## src/rtl/serial_subtractor_if.sv

```systemverilog
// Start/done handshake and operand/result bundle for serial_subtractor.
// The ovf signal exists only when OVF_DETECT_EN is defined.
interface serial_subtractor_if #(
    parameter int WIDTH = 4
);
    logic             start;
    logic [WIDTH-1:0] a;
    logic [WIDTH-1:0] b;
    logic             bin;
    logic             busy;
    logic             done;
    logic [WIDTH-1:0] y;
    logic             bout;
`ifdef OVF_DETECT_EN
    logic             ovf;

    modport master (
        output start, a, b, bin,
        input  busy, done, y, bout, ovf
    );

    modport slave (
        input  start, a, b, bin,
        output busy, done, y, bout, ovf
    );
`else
    modport master (
        output start, a, b, bin,
        input  busy, done, y, bout
    );

    modport slave (
        input  start, a, b, bin,
        output busy, done, y, bout
    );
`endif
endinterface

```

## src/rtl/serial_subtractor.sv

```systemverilog
// Bit-serial subtractor: y = a - b - bin (mod 2**WIDTH) with borrow-out.
// One full-adder slice is reused over WIDTH cycles computing a + ~b + ~bin,
// LSB first. Optional signed-overflow output is built when OVF_DETECT_EN
// is defined.
//
// state | meaning
// IDLE  | waiting for start; operands are latched on an accepted start
// RUN   | one bit per cycle, LSB first; last bit moves to DONE
// DONE  | result registers just loaded; done pulse follows on the next cycle
//
// The done pulse is registered from the DONE state, so it appears WIDTH+1
// edges after the start edge, while y/bout/ovf are already stable.
module serial_subtractor #(
    parameter int WIDTH = 4
) (
    input  logic                clk,
    input  logic                reset,
    serial_subtractor_if.slave  bus
);

    localparam int CW = (WIDTH > 2) ? $clog2(WIDTH) : 1;
    localparam logic [CW-1:0] LAST_BIT = CW'(WIDTH - 1);

    typedef enum logic [1:0] {
        IDLE = 2'd0,
        RUN  = 2'd1,
        DONE = 2'd2
    } state_t;

    state_t           state;
    state_t           state_next;

    logic [WIDTH-1:0] a_q;
    logic [WIDTH-1:0] b_q;
    logic             carry;
    logic [CW-1:0]    cnt;
    logic [WIDTH-2:0] shreg;
    logic [WIDTH-1:0] y_q;
    logic             bout_q;
    logic             done_q;

    logic             a_bit;
    logic             nb_bit;
    logic             sum;
    logic             carry_next;
    logic [WIDTH-1:0] sh_full;
    logic             last_bit;
    logic             accept;

    // State register
    always_ff @(posedge clk) begin
        if (reset) begin
            state <= IDLE;
        end else begin
            state <= state_next;
        end
    end

    // Next-state decode
    always_comb begin
        state_next = state;
        case (state)
            IDLE: begin
                if (bus.start) begin
                    state_next = RUN;
                end
            end
            RUN: begin
                if (last_bit) begin
                    state_next = DONE;
                end
            end
            DONE: begin
                state_next = IDLE;
            end
            default: begin
                state_next = IDLE;
            end
        endcase
    end

    // Full-adder slice on the current bit; sh_full is the result with this bit on top
    always_comb begin
        a_bit      = a_q[cnt];
        nb_bit     = ~b_q[cnt];
        sum        = a_bit ^ nb_bit ^ carry;
        carry_next = (a_bit & nb_bit) | (a_bit & carry) | (nb_bit & carry);
        sh_full    = {sum, shreg};
        last_bit   = (cnt == LAST_BIT);
        accept     = (state == IDLE) && bus.start;
    end

    // Operand latch, bit counter, carry and partial-result shift register
    always_ff @(posedge clk) begin
        if (reset) begin
            a_q   <= '0;
            b_q   <= '0;
            carry <= 1'b0;
            cnt   <= '0;
            shreg <= '0;
        end else if (accept) begin
            a_q   <= bus.a;
            b_q   <= bus.b;
            carry <= ~bus.bin;
            cnt   <= '0;
            shreg <= '0;
        end else if (state == RUN) begin
            carry <= carry_next;
            cnt   <= cnt + CW'(1);
            shreg <= sh_full[WIDTH-1:1];
        end
    end

    // Result registers load only as the last bit completes; done follows DONE by one cycle
    always_ff @(posedge clk) begin
        if (reset) begin
            y_q    <= '0;
            bout_q <= 1'b0;
            done_q <= 1'b0;
        end else begin
            done_q <= (state == DONE);
            if ((state == RUN) && last_bit) begin
                y_q    <= sh_full;
                bout_q <= ~carry_next;
            end
        end
    end

`ifdef OVF_DETECT_EN
    logic ovf_q;

    // Two's-complement overflow: operand signs differ and result sign differs from a
    always_ff @(posedge clk) begin
        if (reset) begin
            ovf_q <= 1'b0;
        end else if ((state == RUN) && last_bit) begin
            ovf_q <= (a_q[WIDTH-1] != b_q[WIDTH-1]) && (sum != a_q[WIDTH-1]);
        end
    end

    assign bus.ovf = ovf_q;
`endif

    assign bus.busy = (state == RUN) || (state == DONE);
    assign bus.done = done_q;
    assign bus.y    = y_q;
    assign bus.bout = bout_q;

endmodule

```

## src/flat_wrapper.sv

```systemverilog
// flat-port wrapper written by rule: the top's interface ports become plain ports
module serial_subtractor_flat 
#(
    parameter int WIDTH = 4
)
  (clk, reset, bus_start, bus_a, bus_b, bus_bin, bus_busy, bus_done, bus_y, bus_bout);
  serial_subtractor_if #(.WIDTH(WIDTH)) bus_i ();
  input  logic clk;
  input  logic reset;
  input wire logic [$bits(bus_i.start)-1:0] bus_start;
  input wire logic [$bits(bus_i.a)-1:0] bus_a;
  input wire logic [$bits(bus_i.b)-1:0] bus_b;
  input wire logic [$bits(bus_i.bin)-1:0] bus_bin;
  output wire logic [$bits(bus_i.busy)-1:0] bus_busy;
  output wire logic [$bits(bus_i.done)-1:0] bus_done;
  output wire logic [$bits(bus_i.y)-1:0] bus_y;
  output wire logic [$bits(bus_i.bout)-1:0] bus_bout;
  assign bus_i.start = bus_start;
  assign bus_i.a = bus_a;
  assign bus_i.b = bus_b;
  assign bus_i.bin = bus_bin;
  assign bus_busy = bus_i.busy;
  assign bus_done = bus_i.done;
  assign bus_y = bus_i.y;
  assign bus_bout = bus_i.bout;
  serial_subtractor #(.WIDTH(WIDTH)) u_core (.clk(clk), .reset(reset), .bus(bus_i));
endmodule
```

## config.mk

```make
export PLATFORM = ihp-sg13g2
export DESIGN_NAME = serial_subtractor_flat
export DESIGN_NICKNAME = d
export VERILOG_FILES = /design/src/rtl/serial_subtractor_if.sv /design/src/rtl/serial_subtractor.sv /design/src/flat_wrapper.sv
export SDC_FILE = /design/constraint.sdc
export NUM_CORES = 1
export LEC_CHECK = 0
export ABC_AREA = 1
export BUFFER_PORTS_ARGS = -buffer_cell sg13g2_buf_1
export CORE_ASPECT_RATIO = 0.6
export CORE_MARGIN = 24
export CORE_UTILIZATION = 25
export DETAILED_ROUTE_END_ITERATION = 10
export PLACE_DENSITY = 0.53
export SYNTH_ARGS = -nofsm -noshare
export SYNTH_HDL_FRONTEND = slang
export SYNTH_SLANG_ARGS = --single-unit
```

## constraint.sdc

```tcl
create_clock -name clk -period 2.64 [get_ports clk]
set_clock_uncertainty 0.2 [all_clocks]
set_input_delay 0.264 -clock clk [delete_from_list [all_inputs] [get_ports clk]]
set_output_delay 0.264 -clock clk [all_outputs]
set_load 0.01 [all_outputs]
```

## ihp-sg13g2_excerpts/config.mk

```make
# Some lines of ihp-sg13g2/config.mk
# A value set with ?= is a default, which the design's own settings replace.
export DONT_USE_CELLS += \
sg13g2_lgcp_1 \
sg13g2_sighold \
sg13g2_slgcp_1 \
sg13g2_dfrbp_2
export IO_PLACER_V ?= Metal2
export IO_PLACER_H ?= Metal3
export MIN_ROUTING_LAYER    ?= Metal2
export MAX_ROUTING_LAYER    ?= Metal5
```

## ihp-sg13g2_excerpts/tech.lef

```lef
# Some lines of ihp-sg13g2/lef/sg13g2_tech.lef
LAYER Metal2
  TYPE ROUTING ;
  DIRECTION VERTICAL ;
  PITCH 0.48 ;
  WIDTH 0.20 ;
END Metal2
LAYER Metal3
  TYPE ROUTING ;
  DIRECTION HORIZONTAL ;
  PITCH 0.42 ;
  WIDTH 0.20 ;
END Metal3
LAYER Metal4
  TYPE ROUTING ;
  DIRECTION VERTICAL ;
  PITCH 0.48 ;
  WIDTH 0.20 ;
END Metal4
LAYER Metal5
  TYPE ROUTING ;
  DIRECTION HORIZONTAL ;
  PITCH 0.42 ;
  WIDTH 0.20 ;
END Metal5
# Some lines of ihp-sg13g2/lef/sg13g2_stdcell.lef
SITE CoreSite
  CLASS CORE ;
  SIZE 0.48 BY 3.78 ;
END CoreSite
```

## ihp-sg13g2_excerpts/setRC.tcl

```tcl
# Some lines of ihp-sg13g2/setRC.tcl
# Resistance in kohm and capacitance in pF, per um of wire. Final timing uses extracted values instead.
set_layer_rc -layer Metal2 -resistance 2.53519E-03 -capacitance 1.69121E-04
set_layer_rc -layer Metal3 -resistance 1.54329E-03 -capacitance 1.82832E-04
set_layer_rc -layer Metal4 -resistance 6.31424E-04 -capacitance 1.66454E-04
set_layer_rc -layer Metal5 -resistance 6.84051E-04 -capacitance 8.57431E-05
set_wire_rc -signal -resistance 2.07259E-03 -capacitance 1.73072E-04
set_wire_rc -clock -resistance 2.48603E-03 -capacitance 1.44812E-04
```

## ihp-sg13g2_excerpts/cells.lib

```liberty
/* Excerpt of the cell library that the flow read, with its values unchanged. It holds, for a
   selection of cell families, the type with the most total area after synthesis of the first run.
   It also covers part of the worst setup path after layout of the first run. Delay tables are given
   for some arcs of that path, cut to the rows and columns near its slews and loads. Other cells,
   attributes and tables are omitted. */
/* ihp-sg13g2/lib/sg13g2_stdcell_typ_1p20V_25C.lib */
library (sg13g2_stdcell_typ_1p20V_25C) {
  delay_model : table_lookup;
  capacitive_load_unit (1,pf);
  leakage_power_unit : "1pW";
  time_unit : "1ns";
  voltage_unit : "1V";
  nom_temperature : 25;
  nom_voltage : 1.2;
  operating_conditions (sg13g2_stdcell_typ_1p20V_25C) {
    process : 1;
    temperature : 25;
    voltage : 1.2;
  }
  lu_table_template (TIMING_DELAY_7x7ds1) {
    variable_1 : input_net_transition;
    variable_2 : total_output_net_capacitance;
  }
  cell (sg13g2_a21oi_1) {
    area : 9.072;
    cell_leakage_power : 114.477;
    pin (Y) {
      direction : "output";
      function : "!((A1*A2)+B1)";
    }
    pin (A1) {
      direction : "input";
      capacitance : 0.00301392;
      rise_capacitance : 0.00298592;
      fall_capacitance : 0.00304192;
    }
    pin (A2) {
      direction : "input";
      capacitance : 0.00304949;
      rise_capacitance : 0.00309582;
      fall_capacitance : 0.00300316;
    }
    pin (B1) {
      direction : "input";
      capacitance : 0.00287829;
      rise_capacitance : 0.0029488;
      fall_capacitance : 0.00280779;
    }
  }
  cell (sg13g2_buf_1) {
    area : 7.2576;
    pin (X) {
      direction : "output";
      function : "A";
      timing () {
        related_pin : "A";
        timing_sense : positive_unate;
        timing_type : combinational;
        cell_rise (TIMING_DELAY_7x7ds1) {
          index_1 ("0.0186, 0.0966");
          index_2 ("0.0234, 0.039");
          values ( \
            "0.115315, 0.158891", \
            "0.149228, 0.192875" \
          );
        }
      }
    }
    pin (A) {
      direction : "input";
      capacitance : 0.00226339;
      rise_capacitance : 0.00229273;
      fall_capacitance : 0.00223405;
    }
  }
  cell (sg13g2_dfrbpq_1) {
    area : 48.9888;
    cell_leakage_power : 510.516;
    pin (Q) {
      direction : "output";
      function : "IQ";
      timing () {
        related_pin : "CLK";
        timing_sense : non_unate;
        timing_type : rising_edge;
        cell_rise (TIMING_DELAY_7x7ds1) {
          index_1 ("0.0186, 0.0966");
          index_2 ("0.001, 0.0234");
          values ( \
            "0.156312, 0.221556", \
            "0.193883, 0.259702" \
          );
        }
      }
    }
    pin (CLK) {
      direction : "input";
      capacitance : 0.00276968;
      rise_capacitance : 0.00296935;
      fall_capacitance : 0.00253673;
    }
    pin (D) {
      direction : "input";
      capacitance : 0.00141962;
      rise_capacitance : 0.00140953;
      fall_capacitance : 0.00142972;
    }
    pin (RESET_B) {
      direction : "input";
      capacitance : 0.00508666;
      rise_capacitance : 0.00509659;
      fall_capacitance : 0.00507838;
    }
    ff (IQ,IQN) {
      clear : "RESET_B'";
      clocked_on : "CLK";
      next_state : "D";
    }
  }
  cell (sg13g2_inv_2) {
    area : 7.2576;
    pin (Y) {
      direction : "output";
      function : "!(A)";
      timing () {
        related_pin : "A";
        timing_sense : negative_unate;
        timing_type : combinational;
        cell_fall (TIMING_DELAY_7x7ds1) {
          index_1 ("0.0186, 0.0966");
          index_2 ("0.001, 0.0468");
          values ( \
            "0.0173028, 0.0716669", \
            "0.0342181, 0.117249" \
          );
        }
      }
    }
    pin (A) {
      direction : "input";
      capacitance : 0.00567488;
      rise_capacitance : 0.0057764;
      fall_capacitance : 0.00557335;
    }
  }
  cell (sg13g2_nand2_2) {
    area : 10.8864;
    pin (Y) {
      direction : "output";
      function : "!(A*B)";
      timing () {
        related_pin : "B";
        timing_sense : negative_unate;
        timing_type : combinational;
        cell_rise (TIMING_DELAY_7x7ds1) {
          index_1 ("0.0966, 0.174, 0.3294");
          index_2 ("0.001, 0.0468");
          values ( \
            "0.0487727, 0.133504", \
            "0.0611994, 0.168046", \
            "0.0776601, 0.22231" \
          );
        }
      }
    }
    pin (A) {
      direction : "input";
      capacitance : 0.00559162;
      rise_capacitance : 0.00568422;
      fall_capacitance : 0.00549903;
    }
    pin (B) {
      direction : "input";
      capacitance : 0.00571313;
      rise_capacitance : 0.00595231;
      fall_capacitance : 0.00547395;
    }
  }
  cell (sg13g2_nor2_1) {
    area : 7.2576;
    pin (Y) {
      direction : "output";
      function : "!(A+B)";
      timing () {
        related_pin : "B";
        timing_sense : negative_unate;
        timing_type : combinational;
        cell_fall (TIMING_DELAY_7x7ds1) {
          index_1 ("0.0186, 0.0966, 0.174");
          index_2 ("0.001, 0.0234");
          values ( \
            "0.0219387, 0.0737406", \
            "0.0431965, 0.119781", \
            "0.0545436, 0.154157" \
          );
        }
      }
    }
    pin (A) {
      direction : "input";
      capacitance : 0.00304068;
      rise_capacitance : 0.00301218;
      fall_capacitance : 0.00306918;
    }
    pin (B) {
      direction : "input";
      capacitance : 0.00291906;
      rise_capacitance : 0.00299277;
      fall_capacitance : 0.00284534;
    }
  }
  cell (sg13g2_o21ai_1) {
    area : 9.072;
    cell_leakage_power : 126.64;
    pin (Y) {
      direction : "output";
      function : "!((A1+A2)*B1)";
    }
    pin (A1) {
      direction : "input";
      capacitance : 0.00337155;
      rise_capacitance : 0.00346418;
      fall_capacitance : 0.00327892;
    }
    pin (A2) {
      direction : "input";
      capacitance : 0.0033406;
      rise_capacitance : 0.00352754;
      fall_capacitance : 0.00315366;
    }
    pin (B1) {
      direction : "input";
      capacitance : 0.00320963;
      rise_capacitance : 0.00329962;
      fall_capacitance : 0.00311964;
    }
  }
}
```

* The excerpt's cells in the synthesized netlist of the first run
** Cells by type
- dfrbpq_1 :: count 22, area 1077.8 sq um
- a21oi_1 :: count 17, area 154.2 sq um
- o21ai_1 :: count 14, area 127.0 sq um
- nor2_1 :: count 16, area 116.1 sq um
- nand2_2 :: count 7, area 76.2 sq um
- inv_2 :: count 3, area 21.8 sq um
- buf_1 :: count 1, area 7.3 sq um
- other types (15) :: count 54, area 489.9 sq um
- all cells :: count 134, area 2070.2 sq um

* Cell delays on the worst setup path of the routed design of the first run
Extracted parasitics: loads include the wires, and delays are computed at the effective capacitance, not at the whole load.
** Start of the path
- Path kind :: flip-flop to flip-flop
- Clock arrival at the launching flip-flop :: 0.1923 ns
** Arc by arc
- dfrbpq_1 :: timing arc CLK->Q, edge in and out rise->rise, wire delay to the input 0.0000 ns, input transition 0.0465 ns, load capacitance 0.0151 pF, arc delay 0.2110 ns
- buf_1 :: timing arc A->X, edge in and out rise->rise, wire delay to the input 0.0001 ns, input transition 0.0698 ns, load capacitance 0.0328 pF, arc delay 0.1638 ns
- nand3_1 :: timing arc C->Y, edge in and out rise->fall, wire delay to the input 0.0004 ns, input transition 0.1395 ns, load capacitance 0.0058 pF, arc delay 0.1236 ns
- nand2_2 :: timing arc B->Y, edge in and out fall->rise, wire delay to the input 0.0000 ns, input transition 0.1015 ns, load capacitance 0.0123 pF, arc delay 0.0708 ns
- inv_2 :: timing arc A->Y, edge in and out rise->fall, wire delay to the input 0.0002 ns, input transition 0.0514 ns, load capacitance 0.0064 pF, arc delay 0.0323 ns
- nand2_2 :: timing arc A->Y, edge in and out fall->rise, wire delay to the input 0.0001 ns, input transition 0.0211 ns, load capacitance 0.0065 pF, arc delay 0.0290 ns
- nand2_2 :: timing arc B->Y, edge in and out rise->fall, wire delay to the input 0.0000 ns, input transition 0.0386 ns, load capacitance 0.0130 pF, arc delay 0.0666 ns
- nand2_2 :: timing arc A->Y, edge in and out fall->rise, wire delay to the input 0.0000 ns, input transition 0.0535 ns, load capacitance 0.0036 pF, arc delay 0.0332 ns
- nand3_1 :: timing arc A->Y, edge in and out rise->fall, wire delay to the input 0.0000 ns, input transition 0.0253 ns, load capacitance 0.0078 pF, arc delay 0.0881 ns
- nor2_1 :: timing arc B->Y, edge in and out fall->rise, wire delay to the input 0.0001 ns, input transition 0.0994 ns, load capacitance 0.0061 pF, arc delay 0.0921 ns
- nor2_1 :: timing arc B->Y, edge in and out rise->fall, wire delay to the input 0.0001 ns, input transition 0.0795 ns, load capacitance 0.0035 pF, arc delay 0.0464 ns
** End of the path
- Data arrival time :: 1.1502 ns
- Required time :: 2.5195 ns
- Setup slack :: 1.3693 ns

==> results of run 1 <==
==> worst paths after layout <==
path | startpoint | to | slack [ns] | depth (start not counted)
setup / recovery | u_core.cnt[1]$_SDFFE_PP0P_ | u_core.bus.bout$_SDFFE_PP0P_ | 1.37 | 10
hold / removal | bus_b[0] | u_core.b_q[0]$_SDFFE_PP0P_ | 0.07 | 3
hold reg to reg | u_core.b_q[0]$_SDFFE_PP0P_ | u_core.b_q[0]$_SDFFE_PP0P_ | 0.09 | 2
setup reg to reg | u_core.cnt[1]$_SDFFE_PP0P_ | u_core.bus.bout$_SDFFE_PP0P_ | 1.37 | 10
==> cell usage after synthesis <==
cell / number / area (um2)
buf_1: 1 / 7.26
nand2_2: 7 / 76.2
o21ai_1: 14 / 127
xor2_1: 1 / 14.5
nand2_1: 6 / 43.5
inv_2: 3 / 21.8
buf_8: 1 / 23.6
nor3_1: 3 / 27.2
xnor2_1: 1 / 14.5
buf_2: 2 / 18.1
a21oi_1: 17 / 154
nor2_1: 16 / 116
dfrbpq_1: 22 / 1080
nand3_1: 9 / 81.6
nor2b_1: 1 / 9.07
nand2b_1: 2 / 18.1
tiehi: 1 / 7.26
buf_16: 1 / 45.4
inv_1: 18 / 98.0
a21o_1: 1 / 12.7
nor2_2: 5 / 54.4
inv_4: 2 / 21.8
==> per-layer routing <==
metal,vias up,global-route usage,wire length [um]
Metal5,-,0,0
Metal4,0,0,15
Metal3,8,0.0557,1960
Metal2,372,0.0558,1580
Metal1,511,-,-
==> kinds of logic (layout without fill, tap and decap cells) <==
kind of cell           Yosys count  in the layout  synth area share
AND/OR/NAND/NOR                 49             49             0.206
other                            1             22           0.00351
buffers and inverters           28             53             0.114
AO/OA/AOI/OAI                   32             32             0.142
flip-flops                      22             22             0.521
XOR/XNOR                         2              2            0.0140
==> power by group through the flow <==
| stage | logic [uW] | registers, uW | clock network [uW] |
|---|---|---|---|
| after CTS | 57.0 | 476 | 159 |
| final | 56.6 | 476 | 151 |
| after floorplan | 46.6 | 479 | 0 |
| after global placement | 56.7 | 482 | 0 |
| after global routing | 66.8 | 476 | 171 |
| after detailed placement | 56.8 | 482 | 0 |
==> registers in the layout, summed over array words and instances (netlist names) <==
name             flops
u_core.bus.done      1
u_core.shreg         3
u_core.carry         1
u_core.cnt           2
u_core.bus.y         4
u_core.b_q           4
u_core.bus.bout      1
u_core.a_q           4
u_core.state         2
==> per-stage QoR <==
step / utilization / cell area, um2 / hold WS, ns / power [uW]
floorplan: - / 2220 / 0.0660 / 526
CTS: 0.316 / 2380 / 0.0640 / 691
finish: 0.316 / 2380 / 0.0725 / 683
detailed placement: 0.305 / 2300 / 0.0825 / 539
global placement: 0.305 / 2300 / 0.0839 / 539
global route: 0.316 / 2380 / 0.0680 / 714
==> cell type report <==
class                   count  area, um2
fillers                   527       5150
flip-flops and latches     22       1080
multi-input cells          83        749
repair buffers             23        167
tie cells                  22        160
inverters                  23        142
clock buffers               5       72.6
clock inverters             2       10.9
==> tightest hold or removal path: stages <==
cell and delay [ns]:
buf_1 0.05, o21ai_1 0.09, a21oi_1 0.03
==> reports/metrics.cfg, run 1 <==
[clock_network]
cts_setup_buffers = 0
insertion_delay_ns = 0.19
cts_buffer_depth = 2
holdBufCountCts = 0
h-tree-depth = 2
cts_tree = done
cts_buffers = 5
post_cts_resized = 0
cts.sinks = 22
clk_pin_slew_worst_paths_ns = 0.05
root_buffer = buf_4

[power]
peakVddDrop_mv = 3.79
power_density_nw_per_um2 = 287
switchingPower_uw = 122
pwr-share-seq = 0.696
p_comb_frac = 0.083
leakagePower_uw = 0.324
power.internal_uw = 560
clock_power_share = 0.221
p_sw_frac = 0.179

[yosys]
syn_area_per_cell_um2 = 15.4
syn_inst = 134
synth_seq_cells = 22
ys_types = 22
synth_seq_area_share = 0.521
synth_area_um2 = 2070
yosys_warnings = 1

[sta]
fin_crit_sh = 0.481
min_period_ns = 1.27
tns_ns = 0
drv_fanout = 0
setup_viol = 0
rsz0062_at_grt = false
tightest_slew_ns = 0.204
hold_viol_final = 0
slew_viol_final = 0
worst_slew_margin_rel = 0.918
fmax_ghz = 0.787
worst_slack_ns = 1.37

[drt]
dr_total_vias = 891
drc = 0
wl_um = 3560
detail_route.wl_per_cell_um = 19.8
drt_pass1_iterations = 4
vias_per_cell = 4.95
drtIter0Drc = 37
postRouteAntennaNets = 0

[worst_setup_path]
path_max_fanout = 8
crit_top_cell = nand2_2
cp-start-kind = register
crit_arrival_ns = 1.15
crit_required_ns = 2.52
critPathKind = reg2reg
crit_buf_inv = 2
crit_family = simple AND/OR/NAND/NOR gates
endpoint_kind = register
crit_slowest_cell = dfrbpq_1
max_stage_delay_ns = 0.21
worstPathCellList = buf_1 > nand3_1 > nand2_2 > inv_2 > nand2_2 > nand2_2 > nand2_2 > nand3_1 > nor2_1 > nor2_1

[floorplan]
fp.dieW_um = 165
coreArea_um2 = 7530
die-area_um2 = 19600
initial_core_util = 0.275
die_h_um = 118
taps = 0
io_pins = 19
placement_rows = 17

[placed_design]
dpl_worst_slack_ns = 1.30
port_buffers = 18
globalplace.congestion = 0.454
dpl.cell_count = 173
dpl.hpwl_um = 2900

[grt]
globalRoute.totalOverflow = 0
grt_util_all_layers = 0.0280
grt_pass1_wl_um = 5870
grt_pass1_vias = 962
antenna_found_initial = 0
grt_max_degree = 9

[final_layout]
most-common-layout-cells = buf_1, dfrbpq_1, tiehi
layout.cells.non_filler = 180
syn_to_final_growth_pct = 14.9
nets = 192
layout-drive-gt1-share = 0.122
antenna_cells = 0
layout_commonest_cell = buf_1

[job]
cap_violations = 0

[worst_hold_path]
hold_path_class = in2reg

[outcome]
status = finished clean

No activity file was read; power rests on OpenSTA's default activity.
==> inputs of run 2 (changes only) <==
ABC_AREA = 0   (was 1)
PLACE_DENSITY = 0.55   (was 0.53)
clock period = 1.08 ns   (was 2.64 ns; I/O delays follow)
==> reports/metrics.cfg, run 2 <==
[final_layout]
fill_cells = 482
most-common-layout-cells = nand2_1, buf_1, tiehi
layout-drive-gt1-share = 0.0909
seqCellArea_um2 = 1080
layout_commonest_cell = nand2_1
nets = 187
finish.instance_area_um2 = 2540
antenna_cells = 0
syn_to_final_growth_pct = 36.9
multi_input_area_um2 = 751

[grt]
globalRoute.totalOverflow = 0
grt_pass1_vias = 964
metal4_usage = 0
antenna_found_initial = 0
top_usage_layer = Metal2
grt_pass1_wl_um = 6020
grt_max_degree = 9
grt_util_all_layers = 0.0299
grt_use_metal2 = 0.0786
grt.metal3_usage = 0.0459

[sta]
setup_viol = 4
tns_ns = -0.162
hold_ws_ns = -0.0335
worst_slack_ns = -0.0507
tightest_slew_ns = 0.172
worst_slew_margin_rel = 0.932
fin_crit_sh = 1.05
slew_viol_final = 0
rsz0062_at_grt = true
min_period_ns = 1.13
hold_viol_final = 1
fmax_ghz = 0.884
drv_fanout = 0

[worst_setup_path]
cp-start-kind = register
crit_family = multiplexers
endpoint_kind = register
path_max_fanout = 4
crit_arrival_ns = 1.00
worstPathCellList = mux4_1 > xnor2_1 > xnor2_1 > a21oi_1
critPathKind = reg2reg
crit_buf_inv = 0
crit_required_ns = 0.95
crit_slowest_cell = mux4_1
crit_top_cell = xnor2_1
max_stage_delay_ns = 0.26

[floorplan]
coreArea_um2 = 7130
die_h_um = 115
placement_rows = 17
io_pins = 19
initial_core_util = 0.261
taps = 0
fp.dieW_um = 159
die-area_um2 = 18300

[clock_network]
insertion_delay_ns = 0.20
h-tree-depth = 2
cts.sinks = 22
holdBufCountCts = 12
cts_buffer_depth = 2
clk_pin_slew_worst_paths_ns = 0.04
cts_tree = done
cts_buffers = 5
root_buffer = buf_4

[drt]
drc = 0
postRouteAntennaNets = 0
wl_um = 3680
detail_route.wl_per_cell_um = 20.9
drtIter0Drc = 43
drt_pass1_iterations = 4
dr_total_vias = 879
vias_per_cell = 4.99

[placed_design]
dpl_worst_slack_ns = -0.0335
globalplace.congestion = 0.474
port_buffers = 18
dpl-instance-area_um2 = 2200
dpl.hpwl_um = 2830

[yosys]
yosysTopAreaCellShare = 0.581
synth_most_common_cell = nand2_1
synthTopCellsByCount = nand2_1, dfrbpq_1, a21oi_1
synth_area_um2 = 1860
syn_area_per_cell_um2 = 17.3
yosysTopAreaCell = dfrbpq_1
ys.flop_type = dfrbpq_1
yosys_warnings = 1
yosys-top-cells-area = dfrbpq_1, nand2_1, a21oi_1, mux4_1, o21ai_1
synth_seq_cells = 22
ys_types = 19
syn_inst = 107
synth_seq_area_share = 0.581

[job]
cap_violations = 0

[worst_hold_path]
hold_path_class = in2reg

[power]
leakagePower_uw = 0.292
power_density_nw_per_um2 = 663
peakVddDrop_mv = 5.63

[outcome]
status = finished with violations
violations = hold timing, setup timing

## run 2: what timing repair did
item | CTS | global route
hold endpoints to repair | 10 | 1
resized for setup | 0 | 4
pin swaps | 1 | 6
setup buffers | 1 | 4
cloned | 0 | 0
endpoints found under the setup margin | 4 | 20
## run 2: worst register-to-register path, stage by stage (launching register included)
cell and delay, ns:
dfrbpq_2 0.23, mux4_1 0.26, xnor2_1 0.12, xnor2_1 0.13
a21oi_1 0.07
## run 2: kinds of logic after synthesis
family,count (synthesis),synth area share
xor+xnor,4,0.0313
other cells,1,0.00391
simple gates,49,0.207
compound gates,24,0.117
flops,22,0.581
buf+inv,5,0.0186
mux,2,0.0411
## run 2: layer usage
metal | share of wire | wire length (um)
Metal5 | 0 | 0
Metal4 | 0.012 | 44
Metal3 | 0.41 | 1510
Metal2 | 0.58 | 2130
## run 2: worst paths after layout
path | end | startpoint | slack (ns) | cells past startpoint
worst max-delay path | u_core.bus.y[3]$_SDFFE_PP0P_ | u_core.cnt[0]$_SDFFE_PP0P_ | -0.05 | 4
worst max register to register | u_core.bus.y[3]$_SDFFE_PP0P_ | u_core.cnt[0]$_SDFFE_PP0P_ | -0.05 | 4
worst min register to register | u_core.bus.y[0]$_SDFFE_PP0P_ | u_core.bus.y[0]$_SDFFE_PP0P_ | 0.10 | 2
worst min-delay path | u_core.state[0]$_SDFFE_PP0P_ | bus_start | -0.03 | 3
## run 2: layout make-up
type / count / area share
clock buffer: 6 / 0.0314
clock inverter: 2 / 0.00428
inverter: 1 / 0.00214
multi-input combinational: 79 / 0.296
sequential: 22 / 0.425
tie: 22 / 0.0628
timing repair buffer: 44 / 0.179
## run 2: report_power, final
group | internal, uW | switching [uW]
registers | 1140 | 16.5
clock network | 187 | 186
logic | 84.4 | 75.3
total | 1410 | 277
## run 2: stage by stage
| stage | total power [uW] | util | instances |
|---|---|---|---|
| after global routing | 1750 | 0.357 | 176 |
| after detailed placement | 1290 | 0.309 | 151 |
| final | 1690 | 0.357 | 176 |
| after global placement | 1290 | 0.309 | 151 |
| after floorplan | 1240 | - | 128 |
| after CTS | 1690 | 0.350 | 172 |
==> inputs of run 3 (changes only) <==
PLACE_DENSITY = 0.53   (was 0.55)
clock period = 1.2 ns   (was 1.08 ns; I/O delays follow)
==> reports/metrics.cfg, run 3 (synthesis results as in run 2) <==
[drt]
wl_um = 3550
dr_total_vias = 841
drc = 0
drtIter0Drc = 69
postRouteAntennaNets = 0
vias_per_cell = 4.98
detail_route.wl_per_cell_um = 21.0
drt_pass1_iterations = 4

[final_layout]
most-common-layout-cells = nand2_1, buf_1, tiehi
layout-drive-gt1-share = 0.0651
fill_cells = 475
nets = 181
layout_commonest_cell = nand2_1
antenna_cells = 0
syn_to_final_growth_pct = 31.8
layout.cells.non_filler = 169

[placed_design]
dpl.hpwl_um = 2810
globalplace.congestion = 0.463
port_buffers = 18
dpl.cell_count = 149

[floorplan]
io_pins = 19
coreArea_um2 = 7130
initial_core_util = 0.261
die-area_um2 = 18300
fp.dieW_um = 159
placement_rows = 17
taps = 0
die_h_um = 115

[worst_setup_path]
crit_path_start = u_core.cnt[0]$_SDFFE_PP0P_
worstPathCellList = mux4_1 > o21ai_1 > nand3_1 > and3_1
r2r_end = u_core.carry$_SDFFE_PP0P_
path_max_fanout = 5
crit_arrival_ns = 1.00
timing.rr.start = u_core.cnt[0]$_SDFFE_PP0P_
crit_slowest_cell = mux4_1
max_stage_delay_ns = 0.29
cp-start-kind = register
endpoint_kind = register
reg2regPathDepth = 4
crit_end = u_core.carry$_SDFFE_PP0P_
r2r_setup_slack_ns = 0.09
critPathKind = reg2reg
crit_required_ns = 1.09

[grt]
antenna_found_initial = 0
top_usage_layer = Metal2
grt_use_metal2 = 0.0849
grt_max_degree = 9
grt_util_all_layers = 0.0297
grt.metal3_usage = 0.0407
metal4_usage = 0
globalRoute.totalOverflow = 0
grt_pass1_vias = 874
grt_pass1_wl_um = 5730

[clock_network]
cts_tree = done
cts.sinks = 22
clk_pin_slew_worst_paths_ns = 0.05
cts_buffers = 5
cts_buffer_depth = 2
h-tree-depth = 2
insertion_delay_ns = 0.20
root_buffer = buf_4

[power]
p_sw_frac = 0.164
switchingPower_uw = 244
peakVddDrop_mv = 3.29
power_density_nw_per_um2 = 609
power.internal_uw = 1250
p_comb_frac = 0.085
p_total_uw = 1490
clock_power_share = 0.219
leakagePower_uw = 0.300
pwr-share-seq = 0.696

[sta]
tns_ns = 0
hold_viol_final = 0
tightest_slew_ns = 0.187
setup_viol = 0
worst_slew_margin_rel = 0.926
slew_viol_final = 0
rsz0062_at_grt = false
drv_fanout = 0
min_period_ns = 1.11
fmax_ghz = 0.898
fin_crit_sh = 0.928

[worst_hold_path]
hold_path_class = reg2reg

[job]
cap_violations = 0

[outcome]
status = finished clean

## run 3: cell count changes in the layout (fill, tap and decap cells not counted), sizes merged
cell         previous run  this run
buf                    38        32
dlygate4sd3            12        11
## run 3: through the flow
stage                     worst slack, ns   util  cell area [um2]  hold WS [ns]
final                              0.0868  0.343             2450        0.0979
after global routing              0.00100  0.343             2450         0.121
after CTS                          0.0354  0.340             2430         0.103
after detailed placement           0.0542  0.304             2160        0.0908
after global placement             0.0865  0.304             2160        0.0869
after floorplan                    0.0714      -             2010        0.0254
## run 3: worst min-delay path by stage
stage               slack, ns  cells after the start                         start                      endpoint
floorplan                0.03                      2                      bus_a[0]    u_core.a_q[0]$_SDFFE_PP0P_
global placement         0.09                      3                      bus_a[2]    u_core.a_q[2]$_SDFFE_PP0P_
detailed placement       0.09                      2  u_core.bus.y[2]$_SDFFE_PP0P_  u_core.bus.y[2]$_SDFFE_PP0P_
CTS                      0.10                      2  u_core.bus.y[2]$_SDFFE_PP0P_  u_core.bus.y[2]$_SDFFE_PP0P_
global route             0.12                      2  u_core.bus.y[2]$_SDFFE_PP0P_  u_core.bus.y[2]$_SDFFE_PP0P_
finish                    0.1                      2  u_core.bus.y[2]$_SDFFE_PP0P_  u_core.bus.y[2]$_SDFFE_PP0P_
## run 3: cell type report
class                   instances  area [um2]  share of cell area
multi-input cells              79         737               0.301
clock buffers                   5        72.6              0.0297
clock inverters                 2        10.9             0.00445
repair buffers                 38         381               0.156
inverters                       1        5.44             0.00223
tie cells                      22         160              0.0653
flip-flops and latches         22        1080               0.441
## run 3: repair_timing
action	CTS	global route
resized for setup	0	1
hold buffers	11	0
setup endpoints to repair	0	7
hold endpoints to repair	10	0
setup buffers	0	2
## run 3: critical path: cells and delay by family (launching register included)
family | cells | cell delay [ns]
and+or+nand+nor | 2 | 0.18
AOI/OAI and AO/OA | 1 | 0.12
DFF | 1 | 0.22
muxes | 1 | 0.29
## run 3: power by group through the flow
stage | logic (uW) | registers [uW] | clock network [uW]
after floorplan | 75.2 | 1040 | 0
after global placement | 102 | 1050 | 0
after detailed placement | 105 | 1050 | 0
after CTS | 127 | 1040 | 336
after global routing | 146 | 1040 | 370
final | 127 | 1040 | 326
## run 3: per-layer routing
layer	routed length, um	share of wire
Metal2	2030	0.57
Metal3	1420	0.40
Metal4	94	0.026
Metal5	0	0
